**config.mk**
```make
export PLATFORM = ihp-sg13g2
export DESIGN_NAME = restoring_divider
export DESIGN_NICKNAME = d
export VERILOG_FILES = /design/src/rtl/restoring_divider.sv
export SDC_FILE = /design/constraint.sdc
export NUM_CORES = 1
export LEC_CHECK = 0
export ABC_AREA = 1
export BUFFER_PORTS_ARGS = -buffer_cell sg13g2_buf_2
export CAP_MARGIN = 20
export CORE_ASPECT_RATIO = 1.25
export CORE_MARGIN = 25
export CORE_UTILIZATION = 53
export DETAILED_ROUTE_END_ITERATION = 8
export PLACE_DENSITY = 0.8
export SLEW_MARGIN = 20
export SYNTH_ARGS = -nofsm -noshare
export SYNTH_HDL_FRONTEND = slang
export SYNTH_HIERARCHICAL = 1
export SYNTH_SLANG_ARGS = --single-unit
```
**constraint.sdc**
```tcl
create_clock -name clock -period 1.6 [get_ports clock]
set_input_delay 0.24 -clock clock [delete_from_list [all_inputs] [get_ports clock]]
set_output_delay 0.24 -clock clock [all_outputs]
set_load 0.02 [all_outputs]
```
**src/rtl/restoring_divider.sv**
```systemverilog
// Sequential unsigned restoring divider: one quotient bit per clock, with the
// trial subtraction done by a parallel-prefix adder as x + ~y + 1.

module prefix_adder #(
    parameter int WIDTH  = 8,
    parameter int LEVELS = 3
) (
    input  logic [WIDTH-1:0] x,
    input  logic [WIDTH-1:0] y,
    input  logic             carry_in,
    output logic [WIDTH-1:0] sum,
    output logic             carry_out
);
    logic [LEVELS:0][WIDTH-1:0] g_s;
    logic [LEVELS:0][WIDTH-1:0] p_s;
    logic [WIDTH:0]             c_s;

    // Kogge-Stone generate/propagate tree, then fold carry_in into every carry.
    always_comb begin
        int span;
        int j;
        g_s    = '0;
        p_s    = '0;
        c_s    = '0;
        span   = 32'sd1;
        j      = 32'sd0;
        g_s[0] = x & y;
        p_s[0] = x ^ y;
        for (int l = 0; l < LEVELS; l++) begin
            span = 32'sd1 << l;
            for (int i = 0; i < WIDTH; i++) begin
                if (i >= span) begin
                    j = i - span;
                    g_s[l+1][i] = g_s[l][i] | (p_s[l][i] & g_s[l][j]);
                    p_s[l+1][i] = p_s[l][i] & p_s[l][j];
                end else begin
                    g_s[l+1][i] = g_s[l][i];
                    p_s[l+1][i] = p_s[l][i];
                end
            end
        end
        c_s[0] = carry_in;
        for (int i = 0; i < WIDTH; i++) begin
            c_s[i+1] = g_s[LEVELS][i] | (p_s[LEVELS][i] & carry_in);
        end
    end

    assign sum       = p_s[0] ^ c_s[WIDTH-1:0];
    assign carry_out = c_s[WIDTH];
endmodule

module restoring_divider #(
    parameter int WIDTH  = 8,
    parameter int LEVELS = 3
) (
    input  logic             clock,
    input  logic             reset,
    input  logic             start,
    input  logic [WIDTH-1:0] dividend,
    input  logic [WIDTH-1:0] divisor,
    output logic             busy,
    output logic             done,
    output logic [WIDTH-1:0] quotient,
    output logic [WIDTH-1:0] remainder,
    output logic             div_by_zero
);
    localparam int CW = (WIDTH > 1) ? $clog2(WIDTH) : 1;
    localparam logic [CW-1:0] LAST_STEP = CW'(WIDTH - 1);

    typedef enum logic [1:0] {
        IDLE = 2'd0,
        RUN  = 2'd1,
        DONE = 2'd2
    } state_t;

    state_t           state_r;
    logic [WIDTH-1:0] p_r;
    logic [WIDTH-1:0] q_r;
    logic [WIDTH-1:0] d_r;
    logic [CW-1:0]    count_r;
    logic             busy_r;
    logic             done_r;
    logic [WIDTH-1:0] quotient_r;
    logic [WIDTH-1:0] remainder_r;
    logic             dbz_r;

    logic [WIDTH:0]   s_s;
    logic [WIDTH-1:0] diff_s;
    logic             cout_s;
    logic             take_s;
    logic [WIDTH-1:0] next_p_s;
    logic [WIDTH-1:0] next_q_s;

    // Shift the next dividend bit into the partial remainder and trial-subtract D.
    assign s_s = {p_r, q_r[WIDTH-1]};

    prefix_adder #(.WIDTH(WIDTH), .LEVELS(LEVELS)) u_sub (
        .x         (s_s[WIDTH-1:0]),
        .y         (~d_r),
        .carry_in  (1'b1),
        .sum       (diff_s),
        .carry_out (cout_s)
    );

    // A set top bit of s means s >= 2^WIDTH > D, so the subtraction always fits.
    assign take_s   = s_s[WIDTH] | cout_s;
    assign next_p_s = take_s ? diff_s : s_s[WIDTH-1:0];
    assign next_q_s = {q_r[WIDTH-2:0], take_s};

    // Control FSM with datapath registers and registered result outputs.
    always_ff @(posedge clock) begin
        if (!reset) begin
            state_r     <= IDLE;
            p_r         <= {WIDTH{1'b0}};
            q_r         <= {WIDTH{1'b0}};
            d_r         <= {WIDTH{1'b0}};
            count_r     <= {CW{1'b0}};
            busy_r      <= 1'b0;
            done_r      <= 1'b0;
            quotient_r  <= {WIDTH{1'b0}};
            remainder_r <= {WIDTH{1'b0}};
            dbz_r       <= 1'b0;
        end else begin
            case (state_r)
                IDLE: begin
                    done_r <= 1'b0;
                    if (start) begin
                        if (divisor != {WIDTH{1'b0}}) begin
                            d_r     <= divisor;
                            p_r     <= {WIDTH{1'b0}};
                            q_r     <= dividend;
                            count_r <= {CW{1'b0}};
                            busy_r  <= 1'b1;
                            state_r <= RUN;
                        end else begin
                            quotient_r  <= {WIDTH{1'b1}};
                            remainder_r <= dividend;
                            dbz_r       <= 1'b1;
                            done_r      <= 1'b1;
                            state_r     <= DONE;
                        end
                    end else begin
                        state_r <= IDLE;
                    end
                end
                RUN: begin
                    p_r     <= next_p_s;
                    q_r     <= next_q_s;
                    count_r <= count_r + {{(CW-1){1'b0}}, 1'b1};
                    if (count_r == LAST_STEP) begin
                        busy_r      <= 1'b0;
                        done_r      <= 1'b1;
                        quotient_r  <= next_q_s;
                        remainder_r <= next_p_s;
                        dbz_r       <= 1'b0;
                        state_r     <= DONE;
                    end else begin
                        state_r <= RUN;
                    end
                end
                DONE: begin
                    done_r  <= 1'b0;
                    state_r <= IDLE;
                end
                default: begin
                    busy_r  <= 1'b0;
                    done_r  <= 1'b0;
                    state_r <= IDLE;
                end
            endcase
        end
    end

    assign busy        = busy_r;
    assign done        = done_r;
    assign quotient    = quotient_r;
    assign remainder   = remainder_r;
    assign div_by_zero = dbz_r;
endmodule

```
**ihp-sg13g2_excerpts/config.mk**
```make
# Excerpt of ihp-sg13g2/config.mk
# A value set with ?= is a default, which the design's own settings replace.
export DONT_USE_CELLS += \
sg13g2_lgcp_1 \
sg13g2_sighold \
sg13g2_slgcp_1 \
sg13g2_dfrbp_2
export CORE_MARGIN ?= 17.5
export PLACE_DENSITY ?= 0.65
export MIN_ROUTING_LAYER    ?= Metal2
export MAX_ROUTING_LAYER    ?= Metal5
```
**ihp-sg13g2_excerpts/tech.lef**
```lef
# Excerpt of ihp-sg13g2/lef/sg13g2_tech.lef
LAYER Metal2
  TYPE ROUTING ;
  DIRECTION VERTICAL ;
  PITCH 0.48 ;
  WIDTH 0.20 ;
END Metal2
LAYER Metal3
  TYPE ROUTING ;
  DIRECTION HORIZONTAL ;
  PITCH 0.42 ;
  WIDTH 0.20 ;
END Metal3
LAYER Metal4
  TYPE ROUTING ;
  DIRECTION VERTICAL ;
  PITCH 0.48 ;
  WIDTH 0.20 ;
END Metal4
LAYER Metal5
  TYPE ROUTING ;
  DIRECTION HORIZONTAL ;
  PITCH 0.42 ;
  WIDTH 0.20 ;
END Metal5
# Excerpt of ihp-sg13g2/lef/sg13g2_stdcell.lef
SITE CoreSite
  CLASS CORE ;
  SIZE 0.48 BY 3.78 ;
END CoreSite
```
**ihp-sg13g2_excerpts/setRC.tcl**
```tcl
# Excerpt of ihp-sg13g2/setRC.tcl
# Resistance in kohm and capacitance in pF, per um of wire. Final timing uses extracted values instead.
set_layer_rc -layer Metal2 -resistance 2.53519E-03 -capacitance 1.69121E-04
set_layer_rc -layer Metal3 -resistance 1.54329E-03 -capacitance 1.82832E-04
set_layer_rc -layer Metal4 -resistance 6.31424E-04 -capacitance 1.66454E-04
set_layer_rc -layer Metal5 -resistance 6.84051E-04 -capacitance 8.57431E-05
set_wire_rc -signal -resistance 2.07259E-03 -capacitance 1.73072E-04
set_wire_rc -clock -resistance 2.48603E-03 -capacitance 1.44812E-04
```
**ihp-sg13g2_excerpts/cells.lib**
```liberty
/* An excerpt, not the whole library; the values are those that the flow read. Cells: for some kinds
   of gate, the type with the most total area after synthesis (run 1). It also covers part of the
   worst setup path after synthesis (run 1). Delay tables are given for some arcs of that path.
   Further tables are examples, with their first few index points only. Everything else is left out.
   */
/* ihp-sg13g2/lib/sg13g2_stdcell_typ_1p20V_25C.lib */
library (sg13g2_stdcell_typ_1p20V_25C) {
  delay_model : table_lookup;
  capacitive_load_unit (1,pf);
  leakage_power_unit : "1pW";
  time_unit : "1ns";
  voltage_unit : "1V";
  nom_temperature : 25;
  nom_voltage : 1.2;
  operating_conditions (sg13g2_stdcell_typ_1p20V_25C) {
    process : 1;
    temperature : 25;
    voltage : 1.2;
  }
  power_lut_template (POWER_7x7ds1) {
    variable_1 : input_transition_time;
    variable_2 : total_output_net_capacitance;
  }
  lu_table_template (TIMING_DELAY_7x7ds1) {
    variable_1 : input_net_transition;
    variable_2 : total_output_net_capacitance;
  }
  power_lut_template (passive_POWER_7x1ds1) {
    variable_1 : input_transition_time;
  }
  cell (sg13g2_dfrbpq_1) {
    area : 48.9888;
    cell_leakage_power : 510.516;
    pin (Q) {
      direction : "output";
      function : "IQ";
      timing () {
        related_pin : "CLK";
        timing_sense : non_unate;
        timing_type : rising_edge;
        cell_fall (TIMING_DELAY_7x7ds1) {
          index_1 ("0.0186, 0.0966, 0.174, 0.3294, 0.6408, 1.263, 2.5074");
          index_2 ("0.001, 0.0234, 0.039, 0.0648, 0.108, 0.18, 0.3");
          values ( \
            "0.154285, 0.209118, 0.243731, 0.300859, 0.396453, 0.555453, 0.820278", \
            "0.191894, 0.246853, 0.281603, 0.338701, 0.434144, 0.593605, 0.857955", \
            "0.217177, 0.272107, 0.306819, 0.363899, 0.459339, 0.618299, 0.883161", \
            "0.253708, 0.308658, 0.343414, 0.400468, 0.495945, 0.654813, 0.919667", \
            "0.304544, 0.359502, 0.394272, 0.451322, 0.546755, 0.705678, 0.97054", \
            "0.373717, 0.428682, 0.463415, 0.520528, 0.615938, 0.774976, 1.03977", \
            "0.460282, 0.51517, 0.549932, 0.607023, 0.702482, 0.861511, 1.12629" \
          );
        }
      }
    }
    pin (CLK) {
      direction : "input";
      capacitance : 0.00276968;
      internal_power () {
        rise_power (passive_POWER_7x1ds1) {
          index_1 ("0.0186, 0.0966");
          values ( \
            "0.0110468, 0.0106605" \
          );
        }
      }
    }
    pin (D) {
      direction : "input";
      capacitance : 0.00141962;
    }
    pin (RESET_B) {
      direction : "input";
      capacitance : 0.00508666;
    }
    ff (IQ,IQN) {
      clear : "RESET_B'";
      clocked_on : "CLK";
      next_state : "D";
    }
  }
  cell (sg13g2_inv_1) {
    area : 5.4432;
    cell_leakage_power : 63.0032;
    pin (Y) {
      direction : "output";
      function : "!(A)";
    }
    pin (A) {
      direction : "input";
      capacitance : 0.00286745;
    }
  }
  cell (sg13g2_nand2_1) {
    area : 7.2576;
    cell_leakage_power : 81.2456;
    pin (Y) {
      direction : "output";
      function : "!(A*B)";
      internal_power () {
        related_pin : "B";
        rise_power (POWER_7x7ds1) {
          index_1 ("0.0186, 0.0966");
          index_2 ("0.001, 0.0234, 0.039");
          values ( \
            "0.00191815, 0.00206323, 0.00203896", \
            "0.00176814, 0.00192937, 0.00193448" \
          );
        }
      }
    }
    pin (A) {
      direction : "input";
      capacitance : 0.00288593;
    }
    pin (B) {
      direction : "input";
      capacitance : 0.00297812;
    }
  }
  cell (sg13g2_nand3_1) {
    area : 9.072;
    pin (Y) {
      direction : "output";
      function : "!(A*B*C)";
      timing () {
        related_pin : "A";
        timing_sense : negative_unate;
        timing_type : combinational;
        cell_fall (TIMING_DELAY_7x7ds1) {
          index_1 ("0.0186, 0.0966, 0.174, 0.3294, 0.6408, 1.263, 2.5074");
          index_2 ("0.001, 0.0234, 0.039, 0.0648, 0.108, 0.18, 0.3");
          values ( \
            "0.0439296, 0.180243, 0.273306, 0.426913, 0.684112, 1.11264, 1.82685", \
            "0.0694206, 0.217081, 0.310674, 0.464647, 0.722055, 1.15111, 1.86538", \
            "0.0856332, 0.252329, 0.347774, 0.502035, 0.759518, 1.18809, 1.90242", \
            "0.108146, 0.311207, 0.416124, 0.575859, 0.834069, 1.2623, 1.97746", \
            "0.140848, 0.401689, 0.527262, 0.708536, 0.98259, 1.41476, 2.12781", \
            "0.187646, 0.531913, 0.692326, 0.915855, 1.23504, 1.70455, 2.43509", \
            "0.254861, 0.712685, 0.926169, 1.21319, 1.61689, 2.17871, 2.99382" \
          );
        }
      }
    }
    pin (A) {
      direction : "input";
      capacitance : 0.00287977;
    }
    pin (B) {
      direction : "input";
      capacitance : 0.00300949;
    }
    pin (C) {
      direction : "input";
      capacitance : 0.00297917;
    }
  }
  cell (sg13g2_nor2_1) {
    area : 7.2576;
    cell_leakage_power : 82.9235;
    pin (Y) {
      direction : "output";
      function : "!(A+B)";
    }
    pin (A) {
      direction : "input";
      capacitance : 0.00304068;
    }
    pin (B) {
      direction : "input";
      capacitance : 0.00291906;
    }
  }
  cell (sg13g2_o21ai_1) {
    area : 9.072;
    pin (Y) {
      direction : "output";
      function : "!((A1+A2)*B1)";
      timing () {
        related_pin : "A2";
        timing_sense : negative_unate;
        timing_type : combinational;
        cell_rise (TIMING_DELAY_7x7ds1) {
          index_1 ("0.0186, 0.0966, 0.174, 0.3294, 0.6408, 1.263, 2.5074");
          index_2 ("0.001, 0.0234, 0.039, 0.0648, 0.108, 0.18, 0.3");
          values ( \
            "0.0584838, 0.216364, 0.323736, 0.501108, 0.797254, 1.29094, 2.11355", \
            "0.0878974, 0.251992, 0.359716, 0.537206, 0.834034, 1.32767, 2.1505", \
            "0.108542, 0.286795, 0.394957, 0.572486, 0.869307, 1.3633, 2.186", \
            "0.138326, 0.351492, 0.466028, 0.646014, 0.942668, 1.43697, 2.25916", \
            "0.182284, 0.454787, 0.590403, 0.787454, 1.09313, 1.58775, 2.4096", \
            "0.246029, 0.602823, 0.773941, 1.01491, 1.36082, 1.8818, 2.7062", \
            "0.341258, 0.812032, 1.03885, 1.34698, 1.78162, 2.39048, 3.28783" \
          );
        }
      }
    }
    pin (A1) {
      direction : "input";
      capacitance : 0.00337155;
    }
    pin (A2) {
      direction : "input";
      capacitance : 0.0033406;
    }
    pin (B1) {
      direction : "input";
      capacitance : 0.00320963;
    }
  }
}
```
=== After elaboration in Yosys (flattened, before gate mapping) ===
Index checks and enable logic that the tools add are counted.

* Reduce and logical (&&, ||, !) cells: 7
* Multiplexer cells: 33
* Equal/unequal tests: 7
* Bitwise gates (word level): 65
* $add $sub $neg: 1

{| class="wikitable"
|+ Operator list
! kind !! number
|-
| two-way mux 8 bit || 11
|-
| case mux 8 bit (2 select lines) || 4
|-
| bitwise AND 1 bit || 34
|-
| OR 1 bit || 26
|-
| bitwise XOR 8 bit || 2
|-
| bitwise AND 8 bit || 1
|-
| two-way mux 1 bit || 8
|-
| inequality test 2 bit (second input constant) || 4
|-
| NOT 8 bit || 1
|-
| AND reduction 4 bit || 2
|-
| nonzero test 8 bit || 1
|-
| two-way mux 2 bit || 3
|-
| two-way mux 3 bit || 2
|-
| case mux 3 bit (2 select lines) || 1
|-
| AND reduction 3 bit || 2
|-
| case mux 1 bit (2 select lines) || 2
|-
| case mux 2 bit (2 select lines) || 1
|-
| adder 3 x 1 -> 3 bit (second input constant) || 1
|-
| equality test 3 bit (second input constant) || 1
|-
| case mux 1 bit (3 select lines) || 1
|-
| equality test 2 x 1 -> 1 bit (second input constant) || 1
|-
| equality test 2 bit (second input constant) || 1
|-
| logical NOT 2 bit || 1
|-
| nonzero test 2 bit || 1
|-
| NOT 1 bit || 1
|}

* Logic and storage cells: 123
* Register bits: 48
* Input port bits: 19

=== Longest topological paths before layout ===
Gate-level depths: netlist (run 1).

* Word-level depth: 13
* Mapped depth: 20
* Gate-level depth less buffers: 20

=== Hierarchy ===
The synthesis (run 1) kept the hierarchy.

{| class="wikitable"
|+ By module, submodules not included
! module !! times used !! area an instance (sq um) !! cells each
|-
| restoring_divider || 1 || 4,543.2 || 328
|-
| prefix_adder || 1 || 542.5 || 57
|}

=== Least setup slack after synthesis (run 1) ===
OpenSTA, ideal clock, no wires.

* Path type: reg2reg
* Start point: reg d_r[0]
* End point: reg remainder_r[0], in the netlist remainder[0]
* Cell stages (with the launch flop): 20
* Arrival: 1.415 ns
* Library setup time: 0.121 ns
* Buffers on the path: 0
* Clock period less this slack: 1.536 ns
* Setup slack: 0.064 ns
* Required time: 1.479 ns
* Cell sequence: dfrbpq_1 inv_1 nor2_2 o21ai_1 nand2_1 nand2_2 nand2_2 nand2_2 nand3_1 nand3_1 nand3_1 a21oi_1 nor2_2 nor2_2 nand2_1 nand2_1 nor2_1 nand2_1 nand2_1 nor2_1

* Cells in the longest elaborated chain, start to end: 13
* Elaborated cells on any way between the ends: 18
* Those cells by class: mux (3); bitwise (15)

{| class="wikitable"
|+ RTL lines
! element !! line !! source
|-
| start: declaration || 79 || <nowiki>logic [WIDTH-1:0] d_r;</nowiki>
|-
| start signal: assignment || 116 || <nowiki>d_r <= {WIDTH{1'b0}};</nowiki>
|-
| start signal: assignment || 129 || <nowiki>d_r <= divisor;</nowiki>
|-
| NOT 8 bit * || 99 || <nowiki>.y (~d_r),</nowiki>
|-
| bitwise AND 8 bit || 27 || <nowiki>g_s[0] = x & y;</nowiki>
|-
| bitwise AND 1 bit || 34 || <nowiki>g_s[l+1][i] = g_s[l][i] | (p_s[l][i] & g_s[l][j]);</nowiki>
|-
| OR 1 bit || 34 ||
|-
| bitwise AND 1 bit || 34 ||
|-
| OR 1 bit || 34 ||
|-
| bitwise AND 1 bit || 34 ||
|-
| OR 1 bit || 34 ||
|-
| OR 1 bit * || 44 || <nowiki>c_s[i+1] = g_s[LEVELS][i] | (p_s[LEVELS][i] & carry_in);</nowiki>
|-
| named net cout_s || 89 || <nowiki>logic cout_s;</nowiki>
|-
| OR 1 bit * || 106 || <nowiki>assign take_s = s_s[WIDTH] | cout_s;</nowiki>
|-
| two-way mux 8 bit * || 107 || <nowiki>assign next_p_s = take_s ? diff_s : s_s[WIDTH-1:0];</nowiki>
|-
| two-way mux 8 bit * || 150 || <nowiki>if (count_r == LAST_STEP) begin</nowiki>
|-
| case mux 8 bit (2 select lines) * || 124 || <nowiki>case (state_r)</nowiki>
|-
| end signal: assignment || 121 || <nowiki>remainder_r <= {WIDTH{1'b0}};</nowiki>
|-
| end signal: assignment || 137 || <nowiki>remainder_r <= dividend;</nowiki>
|-
| end signal: assignment || 154 || <nowiki>remainder_r <= next_p_s;</nowiki>
|-
| end: declaration || 84 || <nowiki>logic [WIDTH-1:0] remainder_r;</nowiki>
|}

The timed path passes the listed nets; every way through them passes the cells marked *. The select of a mux whose other input is x is not followed.
A chain may end at the register's enable or synchronous reset.

=== Final worst setup path (run 1) ===
* Start point: reg d_r[0]
* End point: reg remainder_r[2], in the netlist remainder[2]

* Elaborated cells on any way between the ends: 19
* Those cells by class: mux (3); bitwise (16)

{| class="wikitable"
|+ RTL lines
! element !! line !! source
|-
| NOT 8 bit * || 99 ||
|-
| bitwise AND 8 bit || 27 ||
|-
| bitwise AND 1 bit || 34 ||
|-
| OR 1 bit || 34 ||
|-
| OR 1 bit * || 44 ||
|-
| bitwise XOR 8 bit * || 48 || <nowiki>assign sum = p_s[0] ^ c_s[WIDTH-1:0];</nowiki>
|-
| named net diff_s[2] || 88 || <nowiki>logic [WIDTH-1:0] diff_s;</nowiki>
|-
| two-way mux 8 bit * || 107 ||
|-
| two-way mux 8 bit * || 150 ||
|-
| case mux 8 bit (2 select lines) * || 124 ||
|}

Marked as above.

=== Cells and area after synthesis (run 1), for the excerpt's cell types ===
{| class="wikitable"
|+ Instances and area
! library cell !! number !! area (sq um)
|-
| dfrbpq_1 || 48 || 2,351.5
|-
| nand2_1 || 73 || 529.8
|-
| nor2_1 || 48 || 348.4
|-
| inv_1 || 51 || 277.6
|-
| nand3_1 || 21 || 190.5
|-
| o21ai_1 || 19 || 172.4
|-
| types not in the excerpt (19) || 125 || 1,215.6
|-
| total || 385 || 5,085.7
|}

=== Worst setup path after synthesis (run 1), arc by arc ===
OpenSTA, ideal clock, no wires.

* Path type: reg2reg
* Launch clock arrival: 0.0000 ns

{| class="wikitable"
|+ Arc by arc
! library cell !! timing arc !! transitions !! input slew (ns) !! output load (pF) !! arc delay (ns)
|-
| dfrbpq_1 || CLK to Q || rise to fall || 0.0000 || 0.0061 || 0.1578
|-
| inv_1 || A to Y || fall to rise || 0.0291 || 0.0088 || 0.0468
|-
| nor2_2 || B to Y || rise to fall || 0.0454 || 0.0060 || 0.0341
|-
| o21ai_1 || A2 to Y || fall to rise || 0.0304 || 0.0081 || 0.1136
|-
| nand2_1 || A to Y || rise to fall || 0.1170 || 0.0055 || 0.0801
|-
| nand2_2 || A to Y || fall to rise || 0.0603 || 0.0108 || 0.0473
|-
| nand2_2 || A to Y || rise to fall || 0.0412 || 0.0083 || 0.0509
|-
| nand2_2 || A to Y || fall to rise || 0.0411 || 0.0059 || 0.0336
|-
| nand3_1 || A to Y || rise to fall || 0.0270 || 0.0106 || 0.1055
|-
| nand3_1 || A to Y || fall to rise || 0.1124 || 0.0059 || 0.0709
|-
| nand3_1 || A to Y || rise to fall || 0.0557 || 0.0053 || 0.0831
|-
| a21oi_1 || A1 to Y || fall to rise || 0.0735 || 0.0058 || 0.0940
|-
| nor2_2 || B to Y || rise to fall || 0.0768 || 0.0313 || 0.0878
|-
| nor2_2 || A to Y || fall to rise || 0.0652 || 0.0264 || 0.1334
|-
| nand2_1 || A to Y || rise to fall || 0.1285 || 0.0028 || 0.0683
|-
| nand2_1 || A to Y || fall to rise || 0.0488 || 0.0060 || 0.0470
|-
| nor2_1 || B to Y || rise to fall || 0.0471 || 0.0029 || 0.0348
|-
| nand2_1 || B to Y || fall to rise || 0.0309 || 0.0029 || 0.0363
|-
| nand2_1 || A to Y || rise to fall || 0.0415 || 0.0028 || 0.0450
|-
| nor2_1 || B to Y || fall to rise || 0.0425 || 0.0014 || 0.0449
|}

* Arrival: 1.4152 ns
* Required time: 1.4792 ns
* Setup slack: 0.0641 ns

==> results of run 1 <==
-- layout by cell type (no fill, tap or decap) --
cell type,count
nand2b_1,1
or2_2,2
buf_1,62
inv_1,49
xnor2_1,5
a21oi_2,1
a22oi_1,1
nor3_1,11
and2_1,1
nor3_2,1
nand2_1,48
o21ai_1,19
dfrbpq_1,46
inv_4,3
dfrbpq_2,2
buf_4,9
nor2_1,34
buf_8,1
inv_2,5
nor2_2,18
tiehi,49
or2_1,1
buf_2,43
nand2_2,37
nor2b_1,32
nor2b_2,1
a21oi_1,29
nand3_1,21
xor2_1,3
-- cell usage after synthesis (5+ instances only) --
library cell	count
inv_1	51
nor2b_1	33
dfrbpq_1	48
buf_1	7
nor3_1	11
xnor2_1	5
nor2_1	48
nand3_1	21
a21oi_1	30
o21ai_1	19
buf_2	5
nand2_1	73
nand2_2	12
-- kinds of logic (layout without fill, tap and decap cells) --
kind of cell / after synthesis / in the layout
AO/OA/AOI/OAI: 50 / 50
XOR/XNOR: 8 / 8
buffers and inverters: 70 / 172
flip-flops: 48 / 48
other: 1 / 49
AND/OR/NAND/NOR: 208 / 208
-- power by group through the flow --
stage                     registers (mW)  logic [mW]  clock network, mW
after global placement              1.73       0.357                  0
after floorplan                     1.73       0.262                  0
after global routing                1.71       0.524              0.521
final                               1.71       0.473              0.459
after detailed placement            1.73       0.367                  0
after CTS                           1.71       0.422              0.478
-- state kept, by name, summed over array words and instances (netlist names) --
register	cells
p_r	8
count_r	3
quotient	8
d_r	8
div_by_zero	1
remainder	8
q_r	8
state_r	2
busy	1
done	1
-- critical path: stages, from the launching register on --
cell and delay (ps):
dfrbpq_2 200, inv_4 30, nor2_2 30, o21ai_1 170, nand2_2 100, nand2_2 50
buf_1 70, buf_1 70, buf_1 70, buf_1 60, buf_1 70, buf_1 70
buf_1 60, buf_1 60, buf_1 70, buf_1 70, xnor2_1 90, nand2_1 90
nand2_2 50, nor2_1 40, nand2_1 40, nand2_1 50, nor2_1 50
-- cell type report --
type / count / area [sq um] / share of cell area, %
multi-input cells: 266 / 2430 / 37.5
flip-flops and latches: 48 / 2360 / 36.4
repair buffers: 106 / 864 / 13.3
tie cells: 49 / 356 / 5.50
inverters: 57 / 336 / 5.19
clock buffers: 9 / 131 / 2.02
-- routing by layer --
metal,routed length [um],share of wire (%),global-route usage (%)
Metal5,70,0.67,0
Metal4,785,7.5,0.489
Metal2,5800,55,17.9
Metal3,3850,37,8.57
-- what timing repair did --
action                     CTS  global route
pin swaps                    4            13
setup endpoints to repair   16            18
gates resized for setup     11            42
cloned                       0             0
hold endpoints to repair     0             0
setup buffers               25             3
-- worst min-delay path by stage --
stage                                  start                        to  slack, ps  cells past startpoint
floorplan            count_r[0]$_SDFFE_PN0P_   count_r[0]$_SDFFE_PN0P_        290                      1
global placement    quotient[1]$_SDFFE_PN0P_  quotient[1]$_SDFFE_PN0P_        280                      2
detailed placement  quotient[5]$_SDFFE_PN0P_  quotient[5]$_SDFFE_PN0P_        280                      2
CTS                               divisor[4]       d_r[4]$_SDFFE_PN0P_        160                      3
global route                      divisor[4]       d_r[4]$_SDFFE_PN0P_        150                      3
finish                            divisor[4]       d_r[4]$_SDFFE_PN0P_        180                      3
==> flow_summary.ini, run 1 <==
[floorplan]
placementRows = 28
core_area_sq_um = 9200
num_tap_cells = 0
die_area_sq_um = 22000
die_w_um = 138
start_util_pct = 55.3
ios = 38
dieHeight_um = 160

[route]
first_iter_violations = 197
via_per_inst = 5.26
routed_wl_mm = 10.5
drtPass1Iterations = 4
vias = 2816
wl_per_cell_um = 19.6
postRouteAntennaNets = 0
drcViolationCount = 0

[global_routing]
antenna_found_initial = 0
grt_pass1_wl_mm = 16.2
grt_pass1_vias = 2687
grt_max_degree = 9
grt_overflow = 0
grtUsageTotal_pct = 6.46

[yosys]
synth_area_leader_cell = dfrbpq_1
synthMuxAreaShare_pct = 0
yosysUniqueCellTypes = 25
synth_xor_area_share_pct = 2.28
synth_compound_area_share_pct = 8.95
synth_flop_cell = dfrbpq_1
syn_inst = 385
synth.top_cell.area_share_pct = 46.2
postSynthAreaPerCell_sq_um = 13.2
ys_warn_count = 4
synth_comb_area_leader = simple AND/OR/NAND/NOR gates
yosys.area_share.simple_pct = 33.6
yosysSeqAreaShare_pct = 46.2
synth-seq-cells = 48
syn_area_sq_um = 5090
synth_area_leaders = dfrbpq_1, nand2_1, nor2_1, nor2b_1, inv_1

[place]
place_ws_ps = -41.6
gp_congestion = 0.492
dp_hpwl_mm = 7.84
port_buffers = 37
placedCellCount = 498
placed_area_sq_um = 5950

[layout]
fin_util_pct = 70.4
stdcell_area_sq_um = 6470
drive_gt1_share_pct = 23.0
finalNetCount = 556
fillCellCount = 461
area_growth_syn_to_layout_pct = 27.2
finalNonFillerCells = 535
diodes = 0

[setup_path]
critPathLaunchType = flop
critPathMaxFanout = 2
r2r_slack_ps = -160
timing.critical_path.to = remainder[2]$_SDFFE_PN0P_
path_class = flop to flop
required_ps = 1720
cp.arrival_ps = 1880
r2r_cells = 22
endpoint_kind = flop
rr_startpoint = d_r[0]$_SDFFE_PN0P_
reg2reg_to = remainder[2]$_SDFFE_PN0P_
crit_path_start = d_r[0]$_SDFFE_PN0P_

[sta]
holdWs_ps = 179
period_minus_slack_ps = 1760
rsz0062_at_grt = yes
drv_fanout = 0
setup_viol = 16
layout_setup_ws_ps = -160
fin_worst_skew_ps = 8.71
slew_headroom_pct = 88.3
setup-tns-final_ps = -1660
fmaxAchievable_ghz = 0.568
hold_viol = 0
drv_slew = 0
tightestPinTransition_ps = 294
finalCritPeriodShare_pct = 110

[power]
p_clk_share_pct = 17.4
pwr-share-comb_pct = 17.9
power_density_nw_per_um2 = 409
p_sw_uw = 548
finalPower_mw = 2.65
leakagePower_nw = 203
power.share.switching_pct = 20.7
seq_power_share_pct = 64.7
ir_worst_vdd_mv = 3.17
power.internal_mw = 2.10

[clocking]
clk_pin_slew_worst_paths_ps = 50
cts_buffers = 9
cts.hold.buffers_added = 0
cts_max_level = 3
cts_root_buf = buf_4
clock_latency_ps = 230
cts_tree = built
cts_buffer_depth = 2
clock-sinks = 48

[status]
violations = negative setup slack
status = finished with violations

[min_path]
hold_class = primary input to flop

[flow_run]
maxCapViolations = 0
No activity file was read; power rests on OpenSTA's default activity.
==> inputs of run 2 (changes only) <==
--- a/config.mk
+++ b/config.mk
@@ -10,9 +10,10 @@
 export CAP_MARGIN = 20
 export CORE_ASPECT_RATIO = 1.25
 export CORE_MARGIN = 25
-export CORE_UTILIZATION = 53
+export CORE_UTILIZATION = 45
 export DETAILED_ROUTE_END_ITERATION = 8
-export PLACE_DENSITY = 0.8
+export GPL_ROUTABILITY_DRIVEN = 1
+export PLACE_DENSITY = 0.7
 export SLEW_MARGIN = 20
 export SYNTH_ARGS = -nofsm -noshare
 export SYNTH_HDL_FRONTEND = slang
==> run 2 against run 1 <==
- routed wire length fell by 8.4%
- final area fell by 2.8%
- largest cell class unchanged
- via count decreased by 5.9%
- maximum frequency rose by 10%
- the run now ends clean
- setup slack better by 170 ps
- utilization fell by 14 points
- largest power group unchanged
- flip-flop and latch count is the same
- register-to-register slack improved by 170 ps
==> flow_summary.ini, run 2 (synthesized netlist as in run 1, its figures left out) <==
[setup_path]
critPathMaxFanout = 2
critPathLaunchType = flop
r2r_cells = 19
path_class = flop to flop
cp.arrival_ps = 1710
endpoint_kind = flop
required_ps = 1720

[floorplan]
placementRows = 31
num_tap_cells = 0
start_util_pct = 45.9
die_area_sq_um = 24500
die_w_um = 145
core_area_sq_um = 11100
ios = 38
dieHeight_um = 169

[sta]
drv_slew = 0
fin_worst_skew_ps = 3.80
tightestPinTransition_ps = 204
setup-tns-final_ps = 0
setup_viol = 0
hold_viol = 0
finalCritPeriodShare_pct = 99.6
rsz0062_at_grt = yes
layout_setup_ws_ps = 6.76
drv_fanout = 0
fmaxAchievable_ghz = 0.628
slew_headroom_pct = 91.8
period_minus_slack_ps = 1590

[clocking]
cts_tree = built
cts.hold.buffers_added = 0
clock-sinks = 48
clock_latency_ps = 230
cts_max_level = 3
cts_root_buf = buf_4
cts_buffers = 9
cts_buffer_depth = 2
clk_pin_slew_worst_paths_ps = 50

[route]
wl_per_cell_um = 18.5
drtPass1Iterations = 4
drcViolationCount = 0
first_iter_violations = 114
postRouteAntennaNets = 0
routed_wl_mm = 9.62
via_per_inst = 5.10
vias = 2651

[power]
power_density_nw_per_um2 = 413
power.share.switching_pct = 20.0
leakagePower_nw = 321
p_sw_uw = 519
ir_worst_vdd_mv = 3.89
pwr-share-comb_pct = 16.4
seq_power_share_pct = 66.0
p_clk_share_pct = 17.6
power.internal_mw = 2.08

[layout]
most-common-layout-cells = nand2_1, inv_1, tiehi, dfrbpq_1, buf_1
area_growth_syn_to_layout_pct = 23.7
final_common_cell = nand2_1
stdcell_area_sq_um = 6290
fin_util_pct = 56.8
drive_gt1_share_pct = 20.8
fillCellCount = 653
finalNetCount = 541
diodes = 0

[min_path]
whs_path_depth = 3
hold_class = primary input to flop

[global_routing]
antenna_found_initial = 0
grt_pass1_wl_mm = 15.3
grtUsageTotal_pct = 5.43
grt_overflow = 0
grt_max_degree = 9
grt_pass1_vias = 2644

[place]
place_ws_ps = -27.8
port_buffers = 37
placed_area_sq_um = 5900
dp_hpwl_mm = 7.51
gp_congestion = 0.496

[status]
status = finished, final reports clean

[flow_run]
maxCapViolations = 0
==> run 2: cell count changes in the layout (fill, tap and decap cells not counted), moves of 2 or more <==
cell,delta
buf_2,+2
nand2_1,+7
nor2_1,+8
buf_1,-16
nor2_2,-8
nand2_2,-7
==> run 2: path summary, 6_finish.rpt <==
check / startpoint / endpoint / slack, ps
setup reg to reg: p_r[0]$_SDFFE_PN0P_ / remainder[6]$_SDFFE_PN0P_ / 7
hold reg to reg: quotient[2]$_SDFFE_PN0P_ / quotient[2]$_SDFFE_PN0P_ / 290
hold / removal: divisor[2] / d_r[2]$_SDFFE_PN0P_ / 170
setup / recovery: p_r[0]$_SDFFE_PN0P_ / remainder[6]$_SDFFE_PN0P_ / 7
==> run 2: timing repair <==
item / in CTS / in global routing
gates resized for setup: 7 / 26
setup buffers: 15 / 6
setup endpoints to repair: 8 / 18
pin swaps: 5 / 5
==> run 2: cell type report <==
cell class | count | area, sq um | area share [%]
inverters | 57 | 332 | 5.28
multi-input cells | 266 | 2380 | 37.8
clock buffers | 9 | 131 | 2.08
tie cells | 49 | 356 | 5.65
repair buffers | 91 | 742 | 11.8
flip-flops and latches | 48 | 2350 | 37.4
==> run 2: through the flow <==
stage / power, mW / hold WS (ps) / std cells
after global placement: 2.08 / 278 / 491
after detailed placement: 2.09 / 281 / 491
after CTS: 2.58 / 162 / 515
after global routing: 2.71 / 154 / 520
final: 2.60 / 172 / 520
after floorplan: 1.99 / 289 / 433
==> run 2: power groups by stage <==
| stage | registers (mW) | clock network (mW) | logic (mW) |
|---|---|---|---|
| 4_1_cts | 1.71 | 0.471 | 0.393 |
| 3_5_place_dp | 1.73 | 0 | 0.357 |
| 6_report | 1.71 | 0.456 | 0.427 |
| 5_1_grt | 1.71 | 0.511 | 0.483 |
| 2_1_floorplan | 1.73 | 0 | 0.262 |
| 3_3_place_gp | 1.73 | 0 | 0.351 |
==> run 2: worst max-delay path, stage by stage (launching register included) <==
cell and delay (ps):
dfrbpq_1 220, xor2_1 150, nand2_1 90, nand2_2 40
nand2_2 60, nand2_2 40, nand3_1 80, nand3_1 60
nand3_1 110, buf_1 90, buf_1 70, buf_1 60
buf_1 60, nor2b_1 80, nand2_2 40, nand2_2 50
nor2_2 50, nand2_1 50, nand2_1 40, nor2_1 40
==> run 2: per-layer routing <==
metal / global-route usage (%) / vias up / wire, um
Metal2: 13.9 / 1150 / 5200
Metal1: - / 1442 / -
Metal3: 8.21 / 59 / 4010
Metal4: 0.280 / 0 / 406
Metal5: 0 / - / 0
